$ cat src/rtl/spi_pkg.sv
// Shared types and constants for the SPI slave front end.
package spi_pkg;

  typedef enum logic [2:0] {
    IDLE,
    CHK_CMD,
    WRITE,
    READ_ADD,
    READ_DATA
  } spi_state_t;

  localparam logic [1:0] OP_WR_ADDR = 2'b00;
  localparam logic [1:0] OP_WR_DATA = 2'b01;
  localparam logic [1:0] OP_RD_ADDR = 2'b10;
  localparam logic [1:0] OP_RD_DATA = 2'b11;

  // Pick the frame state from the command bit; a read is a data read only
  // when an address read has already completed.
  function automatic spi_state_t cmd_route(input logic cmd_bit, input logic rd_addr_seen);
    logic [1:0] op;
    op = {cmd_bit, cmd_bit & rd_addr_seen};
    case (op)
      OP_WR_ADDR, OP_WR_DATA: cmd_route = WRITE;
      OP_RD_ADDR:             cmd_route = READ_ADD;
      OP_RD_DATA:             cmd_route = READ_DATA;
      default:                cmd_route = WRITE;
    endcase
  endfunction

endpackage

$ cat src/rtl/spi_bus_if.sv
// SPI pins plus RAM-side rx/tx handshake. Optional frame_err under SPI_FRAME_ERR_EN.
interface spi_bus_if #(
  parameter int unsigned ADDR_SIZE = 8
);
  localparam int unsigned RX_W = ADDR_SIZE + 2;

  logic                 SS_n;
  logic                 MOSI;
  logic                 MISO;
  logic [RX_W-1:0]      rx_data;
  logic                 rx_valid;
  logic [ADDR_SIZE-1:0] tx_data;
  logic                 tx_valid;

`ifdef SPI_FRAME_ERR_EN
  logic                 frame_err;

  modport slave (
    input  SS_n, MOSI, tx_data, tx_valid,
    output MISO, rx_data, rx_valid, frame_err
  );

  modport master (
    output SS_n, MOSI, tx_data, tx_valid,
    input  MISO, rx_data, rx_valid, frame_err
  );
`else
  modport slave (
    input  SS_n, MOSI, tx_data, tx_valid,
    output MISO, rx_data, rx_valid
  );

  modport master (
    output SS_n, MOSI, tx_data, tx_valid,
    input  MISO, rx_data, rx_valid
  );
`endif

endinterface

$ cat src/rtl/spi_piso.sv
// Parallel-in serial-out shifter, MSB first, zero-filled from the LSB end.
module spi_piso #(
  parameter int unsigned WIDTH = 8
) (
  input  logic             clk,
  input  logic             rst_n,
  input  logic             load,
  input  logic             shift,
  input  logic [WIDTH-1:0] din,
  output logic             msb
);

  logic [WIDTH-1:0] sreg;

  // Load takes priority over shift
  always_ff @(posedge clk or negedge rst_n) begin
    if (!rst_n) begin
      sreg <= '0;
    end else if (load) begin
      sreg <= din;
    end else if (shift) begin
      sreg <= {sreg[WIDTH-2:0], 1'b0};
    end
  end

  assign msb = sreg[WIDTH-1];

endmodule

$ cat src/rtl/spi_slave_if.sv
// SPI slave front end: deserialises MOSI frames for the RAM and serialises read data on MISO.
// Optional feature: SPI_FRAME_ERR_EN adds a frame_err pulse on aborted frames/shifts.
module spi_slave_if
  import spi_pkg::*;
#(
  parameter int unsigned ADDR_SIZE = 8
) (
  input  logic      clk,
  input  logic      rst_n,
  spi_bus_if.slave  bus
);

  localparam int unsigned RX_W  = ADDR_SIZE + 2;
  localparam int unsigned CNT_W = $clog2(RX_W) + 1;
  localparam int unsigned TXC_W = $clog2(ADDR_SIZE + 1);

  spi_state_t       state;
  spi_state_t       state_nxt;
  logic [CNT_W-1:0] bit_cnt;
  logic [RX_W-2:0]  rx_shift;
  logic [RX_W-1:0]  rx_data_q;
  logic             rx_valid_q;
  logic             miso_q;
  logic             rd_addr_seen;
  logic             tx_busy;
  logic             tx_done;
  logic [TXC_W-1:0] tx_left;
  logic             piso_msb;

  logic             shift_en;
  logic             frame_done;
  logic             frame_end;
  logic             tx_load;

  // State register
  always_ff @(posedge clk or negedge rst_n) begin
    if (!rst_n) state <= IDLE;
    else        state <= state_nxt;
  end

  // Next state and per-clock control strobes
  always_comb begin
    state_nxt  = state;
    shift_en   = 1'b0;
    frame_done = 1'b0;
    frame_end  = 1'b0;
    tx_load    = 1'b0;
    case (state)
      IDLE: begin
        if (!bus.SS_n) state_nxt = CHK_CMD;
      end
      CHK_CMD: begin
        if (bus.SS_n) begin
          state_nxt = IDLE;
          frame_end = 1'b1;
        end else begin
          shift_en  = 1'b1;
          state_nxt = cmd_route(bus.MOSI, rd_addr_seen);
        end
      end
      WRITE, READ_ADD, READ_DATA: begin
        if (bus.SS_n) begin
          state_nxt = IDLE;
          frame_end = 1'b1;
        end else if (bit_cnt < CNT_W'(RX_W)) begin
          shift_en   = 1'b1;
          frame_done = (bit_cnt == CNT_W'(RX_W - 1));
        end else if ((state == READ_DATA) && bus.tx_valid && !tx_busy && !tx_done) begin
          tx_load = 1'b1;
        end
      end
      default: state_nxt = IDLE;
    endcase
  end

  // Receive shifter, frame output and read-address tracking
  always_ff @(posedge clk or negedge rst_n) begin
    if (!rst_n) begin
      bit_cnt      <= '0;
      rx_shift     <= '0;
      rx_data_q    <= '0;
      rx_valid_q   <= 1'b0;
      rd_addr_seen <= 1'b0;
    end else begin
      rx_valid_q <= frame_done;
      if (frame_end)     bit_cnt <= '0;
      else if (shift_en) bit_cnt <= bit_cnt + CNT_W'(1);
      if (shift_en)   rx_shift  <= {rx_shift[RX_W-3:0], bus.MOSI};
      if (frame_done) rx_data_q <= {rx_shift, bus.MOSI};
      if (frame_done && (state == READ_ADD))       rd_addr_seen <= 1'b1;
      else if (frame_done && (state == READ_DATA)) rd_addr_seen <= 1'b0;
    end
  end

  // Transmit sequencing: one load, then ADDR_SIZE bits, then idle low
  always_ff @(posedge clk or negedge rst_n) begin
    if (!rst_n) begin
      miso_q  <= 1'b0;
      tx_busy <= 1'b0;
      tx_done <= 1'b0;
      tx_left <= '0;
    end else if (frame_end) begin
      miso_q  <= 1'b0;
      tx_busy <= 1'b0;
      tx_done <= 1'b0;
      tx_left <= '0;
    end else if (tx_load) begin
      tx_busy <= 1'b1;
      tx_left <= TXC_W'(ADDR_SIZE);
    end else if (tx_busy) begin
      miso_q  <= piso_msb;
      tx_left <= tx_left - TXC_W'(1);
      if (tx_left == TXC_W'(1)) begin
        tx_busy <= 1'b0;
        tx_done <= 1'b1;
      end
    end else begin
      miso_q <= 1'b0;
    end
  end

  spi_piso #(
    .WIDTH (ADDR_SIZE)
  ) u_piso (
    .clk   (clk),
    .rst_n (rst_n),
    .load  (tx_load),
    .shift (tx_busy && !frame_end),
    .din   (bus.tx_data),
    .msb   (piso_msb)
  );

  assign bus.MISO     = miso_q;
  assign bus.rx_data  = rx_data_q;
  assign bus.rx_valid = rx_valid_q;

`ifdef SPI_FRAME_ERR_EN
  logic frame_err_q;

  // Flag a frame closed part-way through receive or through a MISO shift
  always_ff @(posedge clk or negedge rst_n) begin
    if (!rst_n) begin
      frame_err_q <= 1'b0;
    end else begin
      frame_err_q <= frame_end &&
                     (((bit_cnt != '0) && (bit_cnt < CNT_W'(RX_W))) || tx_busy);
    end
  end

  assign bus.frame_err = frame_err_q;
`endif

endmodule

$ cat src/flat_wrapper.sv
// flat-port wrapper written by rule: the top's interface ports become plain ports
module spi_slave_if_flat import spi_pkg::*;
#(
  parameter int unsigned ADDR_SIZE = 8
)
  (clk, rst_n, bus_SS_n, bus_MOSI, bus_tx_data, bus_tx_valid, bus_MISO, bus_rx_data, bus_rx_valid);
  spi_bus_if #(.ADDR_SIZE(ADDR_SIZE)) bus_i ();
  input  logic clk;
  input  logic rst_n;
  input wire logic [$bits(bus_i.SS_n)-1:0] bus_SS_n;
  input wire logic [$bits(bus_i.MOSI)-1:0] bus_MOSI;
  input wire logic [$bits(bus_i.tx_data)-1:0] bus_tx_data;
  input wire logic [$bits(bus_i.tx_valid)-1:0] bus_tx_valid;
  output wire logic [$bits(bus_i.MISO)-1:0] bus_MISO;
  output wire logic [$bits(bus_i.rx_data)-1:0] bus_rx_data;
  output wire logic [$bits(bus_i.rx_valid)-1:0] bus_rx_valid;
  assign bus_i.SS_n = bus_SS_n;
  assign bus_i.MOSI = bus_MOSI;
  assign bus_i.tx_data = bus_tx_data;
  assign bus_i.tx_valid = bus_tx_valid;
  assign bus_MISO = bus_i.MISO;
  assign bus_rx_data = bus_i.rx_data;
  assign bus_rx_valid = bus_i.rx_valid;
  spi_slave_if #(.ADDR_SIZE(ADDR_SIZE)) u_core (.clk(clk), .rst_n(rst_n), .bus(bus_i));
endmodule
$ cat config.mk
export PLATFORM = ihp-sg13g2
export DESIGN_NAME = spi_slave_if_flat
export DESIGN_NICKNAME = d
export VERILOG_FILES = /design/src/rtl/spi_pkg.sv /design/src/rtl/spi_bus_if.sv /design/src/rtl/spi_piso.sv /design/src/rtl/spi_slave_if.sv /design/src/flat_wrapper.sv
export SDC_FILE = /design/constraint.sdc
export NUM_CORES = 1
export LEC_CHECK = 0
export BUFFER_PORTS_ARGS = -buffer_cell sg13g2_buf_2
export CAP_MARGIN = 0
export CORE_MARGIN = 22
export CORE_UTILIZATION = 56
export CTS_BUF_LIST = sg13g2_buf_8
export CTS_CLUSTER_SIZE = 4
export DETAILED_ROUTE_END_ITERATION = 8
export GPL_TIMING_DRIVEN = 1
export MAX_ROUTING_LAYER = Metal4
export PLACE_DENSITY = 0.8
export REMOVE_ABC_BUFFERS = 1
export SETUP_SLACK_MARGIN = 0.1
export SLEW_MARGIN = 10
export SYNTH_ARGS = -nofsm -noshare
export SYNTH_HDL_FRONTEND = slang
export SYNTH_HIERARCHICAL = 1
export SYNTH_SLANG_ARGS = --single-unit
$ cat constraint.sdc
create_clock -name clk -period 1.5 [get_ports clk]
set_input_delay 0 -clock clk [delete_from_list [all_inputs] [get_ports clk]]
set_output_delay 0 -clock clk [all_outputs]
set_load 0.05 [all_outputs]
# Word-level counts from Yosys, hierarchy flattened
# Index checks and enable logic that the tools add are counted.
# classes
n_lt_le_gt_ge	1
multipliers	0
eq_ne	12
reduce_logical	22
bitwise_logic	1
shifts	0
n_addsub	2
mux	38
div	0
# op_table
cell	count
1-bit two-way mux	25
3-bit case mux with 3 select lines	2
8-bit two-way mux	2
4-bit two-way mux	3
5-bit two-way mux	2
2-bit nonzero test	5
3-bit two-way mux	3
3-bit by 2-bit == test with 1-bit output (second input constant)	2
1-bit logical AND	6
5-bit by 1-bit adder with 5-bit output (second input constant)	1
5-bit by 4-bit == test with 1-bit output (second input constant)	1
5-bit by 4-bit < comparator with 1-bit output (second input constant)	1
2-bit == test (second input constant)	2
4-bit by 1-bit == test with 1-bit output (second input constant)	1
2-bit != test (second input constant)	2
4-bit OR reduction	1
4-bit by 1-bit subtractor with 4-bit output (second input constant)	1
3-bit by 1-bit == test with 1-bit output (second input constant)	1
3-bit == test (second input constant)	1
1-bit zero test	3
3-bit zero test	1
3-bit AND reduction	1
3-bit nonzero test	1
3-bit OR reduction	1
7 further kinds	7
# word_totals
latchBits	0
reg_bits	44
output_inout_bits	12
mem_bits_ro	0
inputBits	13
word_cells	87
ramBits	0
memories	0

# Longest topological paths before layout
# depth
word_depth	10
depth_mapped	7
ltp_nobuf	6

# By module
# The synthesis kept the hierarchy.
# by_module_without_submodules
module	seq_area_each_um2	area_per_inst_um2	n_inst	cells_each
spi_slave_if	1763.6	2964.6	1	142
spi_piso	391.9	731.2	1	27

# Worst setup path after synthesis
# OpenSTA, ideal clock, no wires.
# synth_timing
path_type	register -> register
startpoint	reg u_core.state[1]
endpoint	reg u_core.u_piso.sreg[1]
path_stages_with_launch	6
setup_slack_ns	0.347
t_arrival_ns	1.031
period_less_slack_ns	1.153
path_buffers	1
setup_time_ns	0.122
t_required_ns	1.378
path_cell_list	dfrbpq_1 -> or2_1 -> or2_2 -> nor3_1 -> buf_4 -> mux2_1
# synth_via
elab_chain_cells	9
word_cells_on_any_way	18
cone_classes	eq/ne (4); mux (6); reduce/logical (8)
# synth_lines
element	line	source
start, declared	spi_slave_if.sv:17	spi_state_t state;
start signal, assigned	spi_slave_if.sv:38	else state <= state_nxt;
3-bit == test	spi_slave_if.sv:48, spi_slave_if.sv:68	
1-bit logical AND (3 in series)	spi_slave_if.sv:68	end else if ((state == READ_DATA) && bus.tx_valid && !tx_busy && !tx_done) begin
1-bit two-way mux	spi_slave_if.sv:68	
1-bit two-way mux	spi_slave_if.sv:65	end else if (bit_cnt < CNT_W'(RX_W)) begin
1-bit two-way mux	spi_slave_if.sv:62	if (bus.SS_n) begin
1-bit two-way mux (*)	spi_slave_if.sv:48	case (state)
net u_core.tx_load	spi_slave_if.sv:33	logic tx_load;
8-bit two-way mux or 2-bit nonzero test (tied branches)	--	
end signal, assigned	spi_piso.sv:20	sreg <= din;
end signal, assigned	spi_piso.sv:22	sreg <= {sreg[WIDTH-2:0], 1'b0};
end, declared	spi_piso.sv:13	logic [WIDTH-1:0] sreg;
# Mark *: on every way through the listed nets, which the timed path passes. The rest lies on a longest branch.
# A chain may end at the register's enable or synchronous reset.

# Worst setup path after layout
# layout_timing
startpoint	reg u_core.state[1]
endpoint	reg u_core.u_piso.sreg[6]
# The elaborated chain is that of the path after synthesis.

==> summary.md <==
The worst setup path is captured at a register. The shortest period the worst path allows is 1318 ps, and the maximum number of pins on one net before global-route repair is 9. The count of buffers added on input and output ports is 24. For this run the aggregate overflow at the end of global routing stands at 0. The share of the cycle needed by the critical path after routing works out to 0.8790. The simple-gate area share of the yosys netlist is 0.1198, and the detailed-route vias per instance is 6.575. The library cells used most frequently in the layout, excluding fill and tap cells, are sg13g2_dfrbpq_1, sg13g2_mux2_1, sg13g2_buf_2. Detailed placement finished with a half-perimeter wire length of 4.415 mm.

The root buffer selected by CTS is sg13g2_buf_8. TritonCTS built the clock tree. The run gives 3696 sq um as the mapped cell area. The switching portion of total power is 0.1656, and the data required time of the worst path is 1550 ps. The proportion of layout cells with a drive suffix above 1 is 0.1887.

Setup repair after global routing left no endpoint under its margin. The number of failing hold endpoints at the final stage was 0. In this run, synthesis produced a sequential element count of 44. The worst register-to-register path begins at u_core/state[1]. The most frequent standard cell in the layout excluding fill and tap cells is sg13g2_dfrbpq_1. Buffers inserted during clock tree synthesis total 9. Row generation in the floorplan step produced 21 rows. Averaged over all synthesized cells, the footprint is 21.87 sq um. After technology mapping, the gate count stands at 169. The number of antenna violations at the first check in global routing was 0.

The number of optimization iterations in the first detailed-route pass was 4. In this run the static leakage power is 169.7 nW. For this block, the via count after detailed routing is 1394.

The antenna diode count was 0. The compound-gate portion of the synthesized area was 0.05544. The flow ran to the end, and the final reports show no timing, DRC or antenna violations.

The logs give 0.8858 for the worst slew margin relative to its limit and 0 for the total of max-cap violations. The run gives 758.5 MHz as the maximum achievable frequency. The run gives 223 as the net total in the final layout.

The total routing usage reported by global routing came out at 0.07620. Hold repair after CTS inserted 0 buffers. At the pin with the least slew margin, the transition time is 286.3 ps. Number of max-fanout violations in the final report: 0. The buffers inserted during post-CTS setup optimization was 0. Hold is met by 7.293 ps. Internal power comes to 2.361 mW. Setup slack closes at 181.5 ps. The number of pins exceeding their max-slew limit in the final report came out at 0. For the routability congestion estimate, the log shows 0.6040.

From bottom edge to top edge, the die measures 125.2 microns. CTS built an H-tree with a depth of 3. The share of the synthesized netlist area taken by xor and xnor gates is 0.01178, and the arrival time reported for the critical path endpoint is 1370 ps. The power per unit of standard cell area is 685.3 nW/um^2. The combinational cell fraction of total power came out at 0.078.

STA classifies the critical path startpoint as a register. The run gives 0.260 as the clock network power share. The area of the die was 15690 sq um.

The number of different library cells in the post-synthesis netlist was 29. Classification of the worst-slack hold path: in2reg. The signed area change from the synthesized netlist to the final layout was 11.73%.

Mux cell area share after synthesis: 0.1816. The routed length per instance is 27.30 microns, and the post-place setup slack is 207.0 ps. For the share of power burned in registers, the log shows 0.662. The startpoint identified for the worst hold timing path is bus_tx_data[0].

The number of nets with antenna violations after detailed routing was 0. After detailed routing, the number of remaining DRC violations is 0. The logs give 3.273 ps for the worst-case clock skew and 5 for the yosys synthesis warning count. Fill cells in the final layout number 308. The clock net in this run drives a total of 44 sinks. Launching instance or port of the critical path: u_core/state[1]. In this run, the number of DRC markers left after iteration 0 of detailed routing was 100. The total negative slack came out at 0 ps. The clock-pin slew on the worst setup and hold paths was 30 ps; the via count of the first global-routing pass was 1434. For this design the total switching power over the nets is 0.4687 mW. For the worst-skew pair, the clock arrives at the later sink with an insertion delay of 170 ps. Path type of the worst setup path: reg2reg.

Summed over all layers, the routed wires come to 5.787 mm. The boundary pin count came out at 25. IR analysis of the VDD net gives a maximum drop of 0.004277 V. The area of the core was 6439 sq um; the Metal3 routed wirelength was 2.345 mm. The post-route Metal2 wirelength is 3.298 mm, and the initial core utilization is 0.5740. The tools report the routed wire length on Metal4 as 142 microns. By area, the combinational part of the netlist is dominated by multiplexers. The tools report the post-cts repair resize count as 0. The number of tap instances is 0, and the count of endpoints failing setup in the final report is 0. No sink is reached through more buffers than the 2 on the longest clock path.

The proportion of synthesized chip area in sequential cells was 0.5832. The die span in x was 125.2 microns. The wire length of the first global-routing pass was 9.302 mm; the maximum net fanout on the critical path was 8.
sequential cells by signal, indices dropped and copies added, names as in the netlist:
register	cells
u_core/bit_cnt	5
u_core/bus.MISO	1
u_core/bus.rx_data	10
u_core/bus.rx_valid	1
u_core/rd_addr_seen	1
u_core/rx_shift	9
u_core/state	3
u_core/tx_busy	1
u_core/tx_done	1
u_core/tx_left	4
u_core/u_piso/sreg	8
stage by stage:
step | utilization | power (mW) | area, sq um | cells
after CTS | 0.6413 | 2.852 | 4130 | 212
after floorplan | - | 2.018 | 3591 | 164
after global routing | 0.6413 | 2.920 | 4130 | 212
after detailed placement | 0.6050 | 2.107 | 3896 | 199
after global placement | 0.6050 | 2.090 | 3896 | 199
final | 0.6413 | 2.830 | 4130 | 212
final cells by class:
class,instances,area (sq um),area share
inverter,11,72.58,0.01757
sequential,44,2156,0.5220
timing repair buffer,35,304.8,0.07381
clock buffer,9,212.3,0.05141
clock inverter,4,21.77,0.005272
multi-input combinational,109,1363,0.3300
cells by family after synthesis:
logic type / after synthesis
buf+inv: 16
xor+xnor: 3
simple gates: 48
mux: 37
compound gates: 21
flops: 44
synth_stat cells:
library cell,number,share of area
sg13g2_a21o_1,2,0.0069
sg13g2_a21oi_1,3,0.0074
sg13g2_a22oi_1,4,0.012
sg13g2_and2_1,1,0.0025
sg13g2_and3_1,2,0.0069
sg13g2_buf_1,1,0.0020
sg13g2_buf_16,1,0.012
sg13g2_buf_4,2,0.0079
sg13g2_buf_8,1,0.0064
sg13g2_dfrbpq_1,44,0.58
sg13g2_inv_1,10,0.015
sg13g2_inv_8,1,0.0049
sg13g2_mux2_1,37,0.18
sg13g2_nand2_1,7,0.014
sg13g2_nand2b_1,5,0.012
sg13g2_nand3_1,3,0.0074
sg13g2_nand4_1,1,0.0029
sg13g2_nor2_1,8,0.016
sg13g2_nor2b_1,4,0.0098
sg13g2_nor2b_2,1,0.0034
sg13g2_nor3_1,7,0.017
sg13g2_nor4_1,4,0.012
sg13g2_o21ai_1,12,0.029
sg13g2_or2_1,1,0.0025
sg13g2_or2_2,1,0.0029
sg13g2_or3_1,2,0.0069
sg13g2_or4_1,1,0.0039
sg13g2_xnor2_1,2,0.0079
sg13g2_xor2_1,1,0.0039
power by group through the flow:
stage | logic (mW) | registers (mW) | clock network [mW]
2_1_floorplan | 0.143 | 1.87 | 0
3_3_place_gp | 0.209 | 1.88 | 0
3_5_place_dp | 0.220 | 1.89 | 0
4_1_cts | 0.223 | 1.87 | 0.755
5_1_grt | 0.242 | 1.88 | 0.793
6_report | 0.221 | 1.87 | 0.735
path summary, 6_finish.rpt:
kind	to	slack [ps]	cells past startpoint
min in group asynchronous	u_core/bus.MISO	60	1
max in group asynchronous	u_core/bus.rx_data[0]	990	3
min	u_core/u_piso/sreg[0]	7	3
min reg2reg	u_core/tx_done	290	2
max reg2reg	u_core/u_piso/sreg[6]	180	5
max	u_core/u_piso/sreg[6]	180	5
critical path, cell delays in order (launching register included):
cell and delay (ps):
sg13g2_dfrbpq_1 230, sg13g2_or2_1 180, sg13g2_or2_2 180, sg13g2_nor3_1 210, sg13g2_buf_2 200, sg13g2_mux2_1 190
layer usage:
metal / GRT usage / vias to the layer above / share of wire
Metal3: 0.07799 / 45 / 0.41
Metal4: 0.001515 / 0 / 0.025
Metal1: - / 713 / -
Metal5: - / - / 0
Metal2: 0.1485 / 636 / 0.57
No activity file was read; power rests on OpenSTA's default activity.
